File: config.mk
export PLATFORM = ihp-sg13g2
export DESIGN_NAME = harness_cmd_decoder
export DESIGN_NICKNAME = d
export VERILOG_FILES = /design/src/rtl/harness_cmd_decoder.sv
export SDC_FILE = /design/constraint.sdc
export NUM_CORES = 1
export LEC_CHECK = 0
export BUFFER_PORTS_ARGS = -buffer_cell sg13g2_buf_2
export CAP_MARGIN = 30
export CORE_MARGIN = 30
export CORE_UTILIZATION = 54
export CTS_BUF_LIST = sg13g2_buf_4
export DETAILED_ROUTE_END_ITERATION = 6
export HOLD_SLACK_MARGIN = 0.06
export PLACE_DENSITY = 0.95
export SYNTH_ARGS = -nofsm -noshare
export SYNTH_HDL_FRONTEND = slang
export SYNTH_SLANG_ARGS = --single-unit
File: constraint.sdc
create_clock -name clk -period 1.3 [get_ports clk]
set_input_delay 0.195 -clock clk [delete_from_list [all_inputs] [get_ports clk]]
set_output_delay 0.195 -clock clk [all_outputs]
set_load 0.005 [all_outputs]
File: src/rtl/harness_cmd_decoder.sv
// harness_cmd_decoder
//   Hardware front end for a compiled DUT. Decodes the harness command byte
//   stream and drives the DUT input bus, reset and clock-enable step strobe.
//   It also serializes a snapshot of the DUT output bus back as response bytes.
//   Commands (accepted in IDLE):
//     'j' assert DUT reset
//     'k' release DUT reset
//     'l' one-cycle step pulse
//     'm' load IN_BYTES payload bytes, first byte ends up in the MSBs
//     'h' emit OUT_WORDS*4 snapshot bytes, LSB first
//     'i' end session
//   Any other byte sets err and ends the session.
// Ports
//   clk, rst            clock (rising edge); asynchronous active-low reset
//   cmd_valid/ready/data command byte stream in
//   rsp_valid/ready/data response byte stream out
//   dut_rst, dut_step   DUT reset (active-high) and step strobe
//   dut_data_in/out     packed DUT input / output buses
//   done, err           sticky session-ended and unknown-command flags
module harness_cmd_decoder #(
  parameter int IN_WIDTH  = 32,
  parameter int OUT_WIDTH = 32
) (
  input  logic                 clk,
  input  logic                 rst,
  input  logic                 cmd_valid,
  input  logic [7:0]           cmd_data,
  output logic                 cmd_ready,
  output logic                 rsp_valid,
  output logic [7:0]           rsp_data,
  input  logic                 rsp_ready,
  output logic                 dut_rst,
  output logic                 dut_step,
  output logic [IN_WIDTH-1:0]  dut_data_in,
  input  logic [OUT_WIDTH-1:0] dut_data_out,
  output logic                 done,
  output logic                 err
);

  localparam int IN_BYTES   = (IN_WIDTH + 7) / 8;
  localparam int OUT_WORDS  = (OUT_WIDTH + 31) / 32;
  localparam int EMIT_BYTES = OUT_WORDS * 4;
  localparam int SNAP_W     = OUT_WORDS * 32;
  localparam int MAX_BYTES  = (IN_BYTES > EMIT_BYTES) ? IN_BYTES : EMIT_BYTES;
  localparam int CW         = $clog2(MAX_BYTES + 1);

  localparam logic [CW-1:0] LOAD_LAST = CW'(IN_BYTES - 1);
  localparam logic [CW-1:0] EMIT_LAST = CW'(EMIT_BYTES - 1);

  typedef enum logic [1:0] {IDLE, LOAD, EMIT, HALT} state_t;

  state_t              state_q, state_n;
  logic [CW-1:0]       cnt_q, cnt_n;
  logic [SNAP_W-1:0]   snap_q, snap_n;
  logic [SNAP_W-1:0]   out_ext;
  logic                rsp_valid_n;
  logic [7:0]          rsp_data_n;
  logic                dut_rst_n, dut_step_n, done_n, err_n;
  logic [IN_WIDTH-1:0] dut_data_in_n;
  logic                accept;

  assign cmd_ready = (state_q == IDLE) || (state_q == LOAD);
  assign accept    = cmd_valid && cmd_ready;

  always_comb begin
    out_ext = '0;
    out_ext[OUT_WIDTH-1:0] = dut_data_out;
  end

  always_comb begin
    state_n       = state_q;
    cnt_n         = cnt_q;
    snap_n        = snap_q;
    rsp_valid_n   = rsp_valid;
    rsp_data_n    = rsp_data;
    dut_rst_n     = dut_rst;
    dut_step_n    = 1'b0;
    dut_data_in_n = dut_data_in;
    done_n        = done;
    err_n         = err;

    unique case (state_q)
      IDLE: begin
        if (accept) begin
          unique case (cmd_data)
            8'h6A: dut_rst_n = 1'b1;
            8'h6B: dut_rst_n = 1'b0;
            8'h6C: dut_step_n = 1'b1;
            8'h6D: begin
              state_n = LOAD;
              cnt_n   = '0;
            end
            8'h68: begin
              // Byte 0 is presented together with the snapshot so that
              // rsp_valid rises on the edge that accepts 'h'.
              snap_n      = out_ext;
              rsp_data_n  = out_ext[7:0];
              rsp_valid_n = 1'b1;
              cnt_n       = '0;
              state_n     = EMIT;
            end
            8'h69: begin
              done_n  = 1'b1;
              state_n = HALT;
            end
            default: begin
              err_n   = 1'b1;
              done_n  = 1'b1;
              state_n = HALT;
            end
          endcase
        end
      end
      LOAD: begin
        if (accept) begin
          // Concatenate and truncate: also covers IN_WIDTH == 8, where the
          // whole bus is replaced by the new byte.
          dut_data_in_n = IN_WIDTH'({dut_data_in, cmd_data});
          if (cnt_q == LOAD_LAST) begin
            state_n = IDLE;
          end else begin
            cnt_n = cnt_q + CW'(1);
          end
        end
      end
      EMIT: begin
        if (rsp_valid && rsp_ready) begin
          if (cnt_q == EMIT_LAST) begin
            rsp_valid_n = 1'b0;
            state_n     = IDLE;
          end else begin
            // Snapshot shifts right so the next byte is always at [15:8].
            snap_n     = snap_q >> 8;
            rsp_data_n = snap_q[15:8];
            cnt_n      = cnt_q + CW'(1);
          end
        end
      end
      HALT: begin
      end
      default: state_n = IDLE;
    endcase
  end

  always_ff @(posedge clk or negedge rst) begin
    if (!rst) begin
      state_q     <= IDLE;
      cnt_q       <= '0;
      snap_q      <= '0;
      rsp_valid   <= 1'b0;
      rsp_data    <= '0;
      dut_rst     <= 1'b1;
      dut_step    <= 1'b0;
      dut_data_in <= '0;
      done        <= 1'b0;
      err         <= 1'b0;
    end else begin
      state_q     <= state_n;
      cnt_q       <= cnt_n;
      snap_q      <= snap_n;
      rsp_valid   <= rsp_valid_n;
      rsp_data    <= rsp_data_n;
      dut_rst     <= dut_rst_n;
      dut_step    <= dut_step_n;
      dut_data_in <= dut_data_in_n;
      done        <= done_n;
      err         <= err_n;
    end
  end

endmodule

==> flow_summary.ini, run 1 <==
[routing]
num_vias = 2547
route.metal3.wl_um = 4790
wl_per_cell_um = 30.2
remaining_drc_errors = 0
ant_nets = 0
route.metal4.wl_um = 350
drt_iter0_drc = 220
viasPerCell = 6.18
maxUsedRoutingLayer = Metal4
metal2_length_um = 7320
dr.pass1.iters = 4
wl_um = 12500

[power]
combPwrFrac = 0.025
power_mw = 4.15
ir_worst_vdd_mv = 5.85
p_clk_frac = 0.237
p_int_mw = 3.60
pwr-share-seq = 0.738
power.switching_uw = 551
p_per_area_mw_per_mm2 = 583
leakage_nw = 267
switching_share = 0.133

[synthesis]
netlist_area_mm2 = 0.00593
yosysWarnings = 1
ys_ff_latch = 74
netlist_top_cells_area = dfrbpq_1, mux2_1, o21ai_1, a22oi_1, nand2b_1
synth_fp_nets = 329
ys_types = 28
syn_area_per_cell_um2 = 20.8
ys.flop_type = dfrbpq_1
synth_cells = 285
yosysTopAreaCellShare = 0.611
ys_seq_area_frac = 0.611
synth_area_leader_cell = dfrbpq_1

[clock_tree]
cts-root-buf = buf_4
tritoncts = done
cts_max_level = 4
cts.sinks = 74
numCtsBuffers = 17
cts_buffer_depth = 2
clk_latency_ps = 280
cts.clk_slew.worst_paths_ps = 50

[place]
numPortBuffers = 89
dp_hpwl_um = 10100
gp_congestion = 0.493
post-place-ws_ps = -33.1

[cells_and_area]
num_antenna_cells = 0
drive_above_1_share = 0.311
final_util = 0.669
final_nets = 452
mostFrequentLayoutCells = buf_2, dfrbpq_1, o21ai_1, mux2_1, buf_1
syn_to_final_growth_pct = 19.9
final_common_cell = buf_2

[timing]
setup_viol = 0
max-slew-margin-rel = 0.906
drv_fanout = 1
fin_skew_ps = 7.69
worst-slew-pin-transition_ps = 236
fmax_mhz = 833
period_needed_ps = 1200
hold_viol = 0
fin_setup_tns_ps = 0
final-max-slew-violation-count = 0
timing.final.ws_setup_ps = 99.0
timing.final.crit_share = 0.924
grt_setup_unrepaired = no
whs_ps = 100

[worst_setup_path]
critPathRequiredTime_ps = 1440
cp_slowest_cell = dfrbpq_1
startpoint_type = flip-flop
cpMostUsedCell = buf_1
critPathMaxStageDelay_ps = 230
cp_data_arrival_time_ps = 1340
cp-end-kind = flip-flop
path_class = flip-flop to flip-flop
worstPathMaxFanout = 8
critical_path.cell_chain = nand2b_1, buf_1, buf_1, buf_2, a22oi_1, o21ai_1

[grt]
antenna_found_initial = 0
gr-total-overflow = 0
gr-usage-all-layers = 0.0630
grt_start_max_net_pins = 17
grt_pass1_wl_um = 18400
grt_pass1_vias = 2612

[floorplanning]
die_w_um = 165
row_count = 27
fp.coreArea_mm2 = 0.0106
dieArea_mm2 = 0.0272
taps = 0
dieHeight_um = 165
io_pins = 90
start_util = 0.558

[run]
max_cap_violations = 0

[outcome]
violations = max-fanout violations
status = finished, violations left

[worst_hold_path]
hold_path_class = input port to flip-flop
## layer usage
metal	vias up	GRT usage
Metal1	1307	-
Metal2	1169	0.175
Metal3	71	0.0850
Metal4	0	0.00303
Metal5	-	0
## logic make-up after synthesis
kind of cell | after synthesis | synth area share
xor+xnor | 3 | 0.00734
simple gates | 70 | 0.108
flops | 74 | 0.611
compound gates | 78 | 0.136
mux | 30 | 0.0921
buf+inv | 30 | 0.0447
## power by group through the flow
stage | Sequential (mW) | Clock [mW] | Combinational (mW)
detailed placement | 3.10 | 0 | 0.101
floorplan | 3.10 | 0 | 0.0152
finish | 3.06 | 0.984 | 0.102
global placement | 3.10 | 0 | 0.0974
global route | 3.06 | 1.08 | 0.111
CTS | 3.06 | 0.999 | 0.102
## final cells by class
type                       instances  area, um2
timing repair buffer             128       1130
clock inverter                     6       32.7
inverter                           6       32.7
multi-input combinational        181       2040
fill                             489       3520
sequential                        74       3630
clock buffer                      17        247
## synth_stat cells, types with 2 or more instances
| cell | number |
|---|---|
| dfrbpq_1 | 74 |
| o21ai_1 | 33 |
| mux2_1 | 29 |
| nand2b_1 | 27 |
| a22oi_1 | 26 |
| buf_1 | 16 |
| a21o_1 | 12 |
| nor2b_1 | 12 |
| nand2_1 | 11 |
| inv_1 | 6 |
| a21oi_1 | 5 |
| buf_4 | 4 |
| dlygate4sd2_1 | 4 |
| and2_1 | 3 |
| nand3_1 | 3 |
| nor2_1 | 3 |
| xnor2_1 | 3 |
| nand4_1 | 2 |
| nor2_2 | 2 |
| nor2b_2 | 2 |
## flip-flops by register name (all words and copies together) (netlist names)
signal and cells:
cnt_q 3, done 1, dut_data_in 32, dut_rst 1, dut_step 1, err 1
rsp_data 7, rsp_valid 1, snap_q 25, state_q 2
## repair_timing
item / CTS / global route
hold buffers: 0 / 0
setup endpoints to repair: 7 / 21
gates resized for setup: 0 / 6
gates cloned: 0 / 0
setup buffers: 2 / 1
## per-stage QoR
| stage | area, um2 | instances |
|---|---|---|
| 2_1_floorplan | 5930 | 285 |
| 3_3_place_gp | 6790 | 386 |
| 3_5_place_dp | 6790 | 386 |
| 4_1_cts | 7090 | 411 |
| 5_1_grt | 7110 | 412 |
| 6_report | 7110 | 412 |
## final timing paths
path	slack, ps	start	end	cells after the start
worst max-delay path	100	state_q[0]	snap_q[13]	6
worst min-delay path	100	dut_data_out[28]	snap_q[28]	2
worst max register to register	100	state_q[0]	snap_q[13]	6
worst min register to register	290	rsp_data[4]	rsp_data[4]	2
max in group asynchronous	730	rst	dut_data_in[18]	3
min in group asynchronous	120	rst	rsp_valid	1
## worst max-delay path, delay by kind of cell, from the launching register on
kind,cells,cell delay (ps)
AND/OR/NAND/NOR,1,110
flip-flops,1,230
AO/OA/AOI/OAI,2,210
buffers and inverters,3,500
(Power assumes the default switching activity.)
==> run 2, diff against run 1 <==
==> constraint.sdc (replaced) <==
create_clock -name clk -period 1.25 [get_ports clk]
set_input_delay 0.1875 -clock clk [delete_from_list [all_inputs] [get_ports clk]]
set_output_delay 0.1875 -clock clk [all_outputs]
set_load 0.005 [all_outputs]
==> flow_summary.ini, run 2 (synthesis gave the netlist of run 1 again) <==
[clock_tree]
cts_max_level = 4
cts.clk_slew.worst_paths_ps = 40
numCtsBuffers = 17
cts_buffer_depth = 2
clk_latency_ps = 280
tritoncts = done
cts-root-buf = buf_4
cts.sinks = 74

[worst_setup_path]
cp_data_arrival_time_ps = 1330
critical_path.cell_chain = and2_1, nor2b_2, a221oi_1, buf_2, buf_2, nand2b_1, o21ai_1
cp_num_buf_inv = 2
worstPathMaxFanout = 8
cp-end-kind = flip-flop
cpMostUsedCell = buf_2
startpoint_type = flip-flop
crit_family = simple AND/OR/NAND/NOR gates
path_class = flip-flop to flip-flop
critPathRequiredTime_ps = 1390
cp_slowest_cell = dfrbpq_1
critPathMaxStageDelay_ps = 210

[run]
max_cap_violations = 0

[floorplanning]
row_count = 27
dieArea_mm2 = 0.0272
fp.coreArea_mm2 = 0.0106
die_w_um = 165
start_util = 0.558
io_pins = 90
dieHeight_um = 165
taps = 0

[routing]
num_vias = 2600
viasPerCell = 6.15
route.metal3.wl_um = 4920
ant_nets = 0
wl_um = 12700
remaining_drc_errors = 0
metal2_length_um = 7340
drt_iter0_drc = 127
route.metal4.wl_um = 410
dr.pass1.iters = 4
wl_per_cell_um = 29.9

[grt]
metal3_usage = 0.0868
grt_use_metal2 = 0.173
grt_pass1_wl_um = 18400
grt_pass1_vias = 2676
metal4_usage = 0.00538
busiest_layer = Metal2
antenna_found_initial = 0
gr-total-overflow = 0
gr-usage-all-layers = 0.0637
grt_start_max_net_pins = 17

[worst_hold_path]
hold_path_class = input port to flip-flop

[cells_and_area]
regMostFlops = dut_data_in
largest_registers = dut_data_in (32), snap_q (25), rsp_data (7)
fillers = 466
num_antenna_cells = 0
design_area_mm2 = 0.00723
final_common_cell = buf_2
largest_reg_flops = 32
mostFrequentLayoutCells = buf_2, dfrbpq_1, o21ai_1, buf_1, mux2_1
final_nets = 463
syn_to_final_growth_pct = 21.9
drive_above_1_share = 0.310

[timing]
fin_setup_tns_ps = 0
setup_viol = 0
timing.final.crit_share = 0.950
worst-slew-pin-transition_ps = 229
drv_fanout = 1
hold_viol = 0
fmax_mhz = 842
fin_skew_ps = 5.02
whs_ps = 89.8
max-slew-margin-rel = 0.909
final-max-slew-violation-count = 0
period_needed_ps = 1190

[power]
leakage_nw = 267
ir_worst_vdd_mv = 12.1
p_per_area_mw_per_mm2 = 599

[place]
gp_congestion = 0.497
place_area_mm2 = 0.00683
dp_hpwl_um = 10100
numPortBuffers = 89

[outcome]
violations = max-fanout violations
status = finished, violations left
run 2: where the power goes:
part / internal [mW] / switching (mW) / total, mW
Combinational: 0.0572 / 0.0602 / 0.117
Sequential: 3.18 / 0 / 3.18
Clock: 0.509 / 0.523 / 1.03
run 2: timing repair:
item                       CTS  global route
hold buffers                 0             4
hold endpoints to repair     0             4
pin swaps                    0             1
setup endpoints to repair    8            28
setup buffers                1             5
gates resized for setup      2             1
run 2: layout make-up:
class | count | area [um2] | area share
Sequential cell | 74 | 3630 | 0.502
Multi-Input combinational cell | 181 | 2040 | 0.283
Timing Repair Buffer | 139 | 1250 | 0.172
Clock buffer | 17 | 247 | 0.0341
Clock inverter | 6 | 32.7 | 0.00452
Inverter | 6 | 32.7 | 0.00452
run 2: routing by layer:
| metal | part of all wire | vias to the layer above |
|---|---|---|
| Metal3 | 0.39 | 66 |
| Metal4 | 0.032 | 0 |
| Metal5 | 0 | - |
| Metal2 | 0.58 | 1207 |
| Metal1 | - | 1327 |
run 2: path summary, 6_finish.rpt:
check | endpoint | startpoint | depth (start not counted) | slack [ps]
hold reg to reg | err | err | 1 | 290
hold / removal | snap_q[24] | dut_data_out[24] | 2 | 90
max in group asynchronous | rsp_data[2] | rst | 3 | 710
setup / recovery | snap_q[12] | cnt_q[0] | 7 | 60
min in group asynchronous | dut_data_in[5] | rst | 1 | 150
setup reg to reg | snap_q[12] | cnt_q[0] | 7 | 60
run 2: metrics by stage:
| step | total power, mW | std cells | util | setup WS [ps] |
|---|---|---|---|---|
| detailed placement | 3.33 | 390 | 0.643 | -102 |
| CTS | 4.34 | 414 | 0.670 | 21.2 |
| floorplan | 3.24 | 285 | - | 25.8 |
| finish | 4.33 | 423 | 0.680 | 62.1 |
| global placement | 3.33 | 390 | 0.643 | -20.2 |
| global route | 4.45 | 423 | 0.680 | -0.781 |
==> run 3, diff against run 2 <==
--- a/config.mk
+++ b/config.mk
@@ -7,11 +7,13 @@
 export LEC_CHECK = 0
 export BUFFER_PORTS_ARGS = -buffer_cell sg13g2_buf_2
 export CAP_MARGIN = 30
+export CORE_ASPECT_RATIO = 1.2
 export CORE_MARGIN = 30
 export CORE_UTILIZATION = 54
 export CTS_BUF_LIST = sg13g2_buf_4
 export DETAILED_ROUTE_END_ITERATION = 6
 export HOLD_SLACK_MARGIN = 0.06
+export MAX_ROUTING_LAYER = Metal4
 export PLACE_DENSITY = 0.95
 export SYNTH_ARGS = -nofsm -noshare
 export SYNTH_HDL_FRONTEND = slang
==> flow_summary.ini, run 3 (synthesis gave the netlist of run 1 again) <==
[timing]
final-max-slew-violation-count = 0
whs_ps = 87.6
setup_viol = 0
max-slew-margin-rel = 0.907
period_needed_ps = 1240
worst-slew-pin-transition_ps = 233
fin_setup_tns_ps = 0
hold_viol = 0
fmax_mhz = 804
timing.final.crit_share = 0.996
fin_skew_ps = 6.25
drv_fanout = 1

[place]
place_area_mm2 = 0.00689
place_inst = 396
numPortBuffers = 89
dp_hpwl_um = 10100
gp_congestion = 0.626

[power]
pwr-share-seq = 0.735
p_int_mw = 3.75
ir_worst_vdd_mv = 4.33
combPwrFrac = 0.027
power.switching_uw = 583
leakage_nw = 269
p_per_area_mw_per_mm2 = 597
switching_share = 0.135
p_clk_frac = 0.238
power_mw = 4.33

[cells_and_area]
regMostFlops = dut_data_in
drive_above_1_share = 0.310
mostFrequentLayoutCells = buf_2, dfrbpq_1, buf_1, o21ai_1, mux2_1
fin_cells = 426
largest_reg_flops = 32
syn_to_final_growth_pct = 22.4
design_area_mm2 = 0.00726
final_nets = 466
largest_registers = dut_data_in (32), snap_q (25), rsp_data (7)
num_antenna_cells = 0
final_common_cell = buf_2

[worst_setup_path]
startpoint_type = flip-flop
cp_slowest_cell = dfrbpq_2
cpMostUsedCell = buf_2
critical_path.cell_chain = nor2b_2, nand2_1, a221oi_1, buf_2, buf_2, nor2b_1, a21o_1
path_class = flip-flop to flip-flop
worstPathMaxFanout = 8
critPathMaxStageDelay_ps = 230
cp_num_buf_inv = 2
crit_family = simple AND/OR/NAND/NOR gates
cp-end-kind = flip-flop
critPathRequiredTime_ps = 1420
r2r_setup_slack_ps = 6
cp_data_arrival_time_ps = 1410

[grt]
gr-total-overflow = 0
gr-usage-all-layers = 0.0899
antenna_found_initial = 0
grt_pass1_wl_um = 19100
grt_start_max_net_pins = 17
grt_pass1_vias = 2675

[floorplanning]
start_util = 0.550
die_w_um = 156
taps = 0
io_pins = 90
dieArea_mm2 = 0.0272
dieHeight_um = 175
fp.coreArea_mm2 = 0.0108
row_count = 30

[routing]
viasPerCell = 6.09
drt_iter0_drc = 214
wl_per_cell_um = 30.3
ant_nets = 0
remaining_drc_errors = 0
num_vias = 2593
wl_um = 12900
dr.pass1.iters = 4

[clock_tree]
cts_max_level = 4
cts.sinks = 74
tritoncts = done
cts-root-buf = buf_4
numCtsBuffers = 17
clk_latency_ps = 280
cts_buffer_depth = 2
cts.clk_slew.worst_paths_ps = 40

[run]
max_cap_violations = 0

[outcome]
status = finished, violations left
violations = max-fanout violations

[worst_hold_path]
hold_path_class = input port to flip-flop
run 3: layout make-up:
cell class	instances	area [um2]
Fill cell	493	3520
Inverter	6	32.7
Multi-Input combinational cell	181	2040
Clock inverter	6	32.7
Timing Repair Buffer	142	1280
Sequential cell	74	3630
Clock buffer	17	247
run 3: worst paths after layout:
check                                 start          end  cells after the start
setup reg to reg                 state_q[1]   snap_q[25]                      7
max in group asynchronous               rst   snap_q[31]                      3
hold / removal             dut_data_out[24]   snap_q[24]                      2
setup / recovery                 state_q[1]   snap_q[25]                      7
min in group asynchronous               rst    rsp_valid                      1
hold reg to reg                 rsp_data[6]  rsp_data[6]                      2
run 3: power groups by stage:
| stage | clock network (mW) | registers [mW] | logic, mW |
|---|---|---|---|
| final | 1.03 | 3.18 | 0.116 |
| after global routing | 1.15 | 3.18 | 0.126 |
| after detailed placement | 0 | 3.22 | 0.109 |
| after global placement | 0 | 3.22 | 0.105 |
| after floorplan | 0 | 3.22 | 0.0158 |
| after CTS | 1.06 | 3.18 | 0.110 |
run 3: through the flow:
step / setup WS [ps] / utilization
2_1_floorplan: 25.8 / -
3_3_place_gp: -17.5 / 0.640
3_5_place_dp: -63.3 / 0.640
4_1_cts: 5.82 / 0.666
5_1_grt: -46.9 / 0.674
6_report: 5.60 / 0.674
run 3: repair_timing:
| action | 4_1_cts | 5_1_grt |
|---|---|---|
| hold endpoints to repair | 0 | 3 |
| setup buffers | 0 | 4 |
| resized for setup | 0 | 3 |
| hold buffers | 0 | 3 |
| setup endpoints to repair | 0 | 28 |
run 3: layer usage:
metal,vias to the layer above,wire (um),track usage
Metal1,1335,-,-
Metal2,1186,7680,0.178
Metal3,72,4680,0.0862
Metal4,0,569,0.00657
Metal5,-,0,-
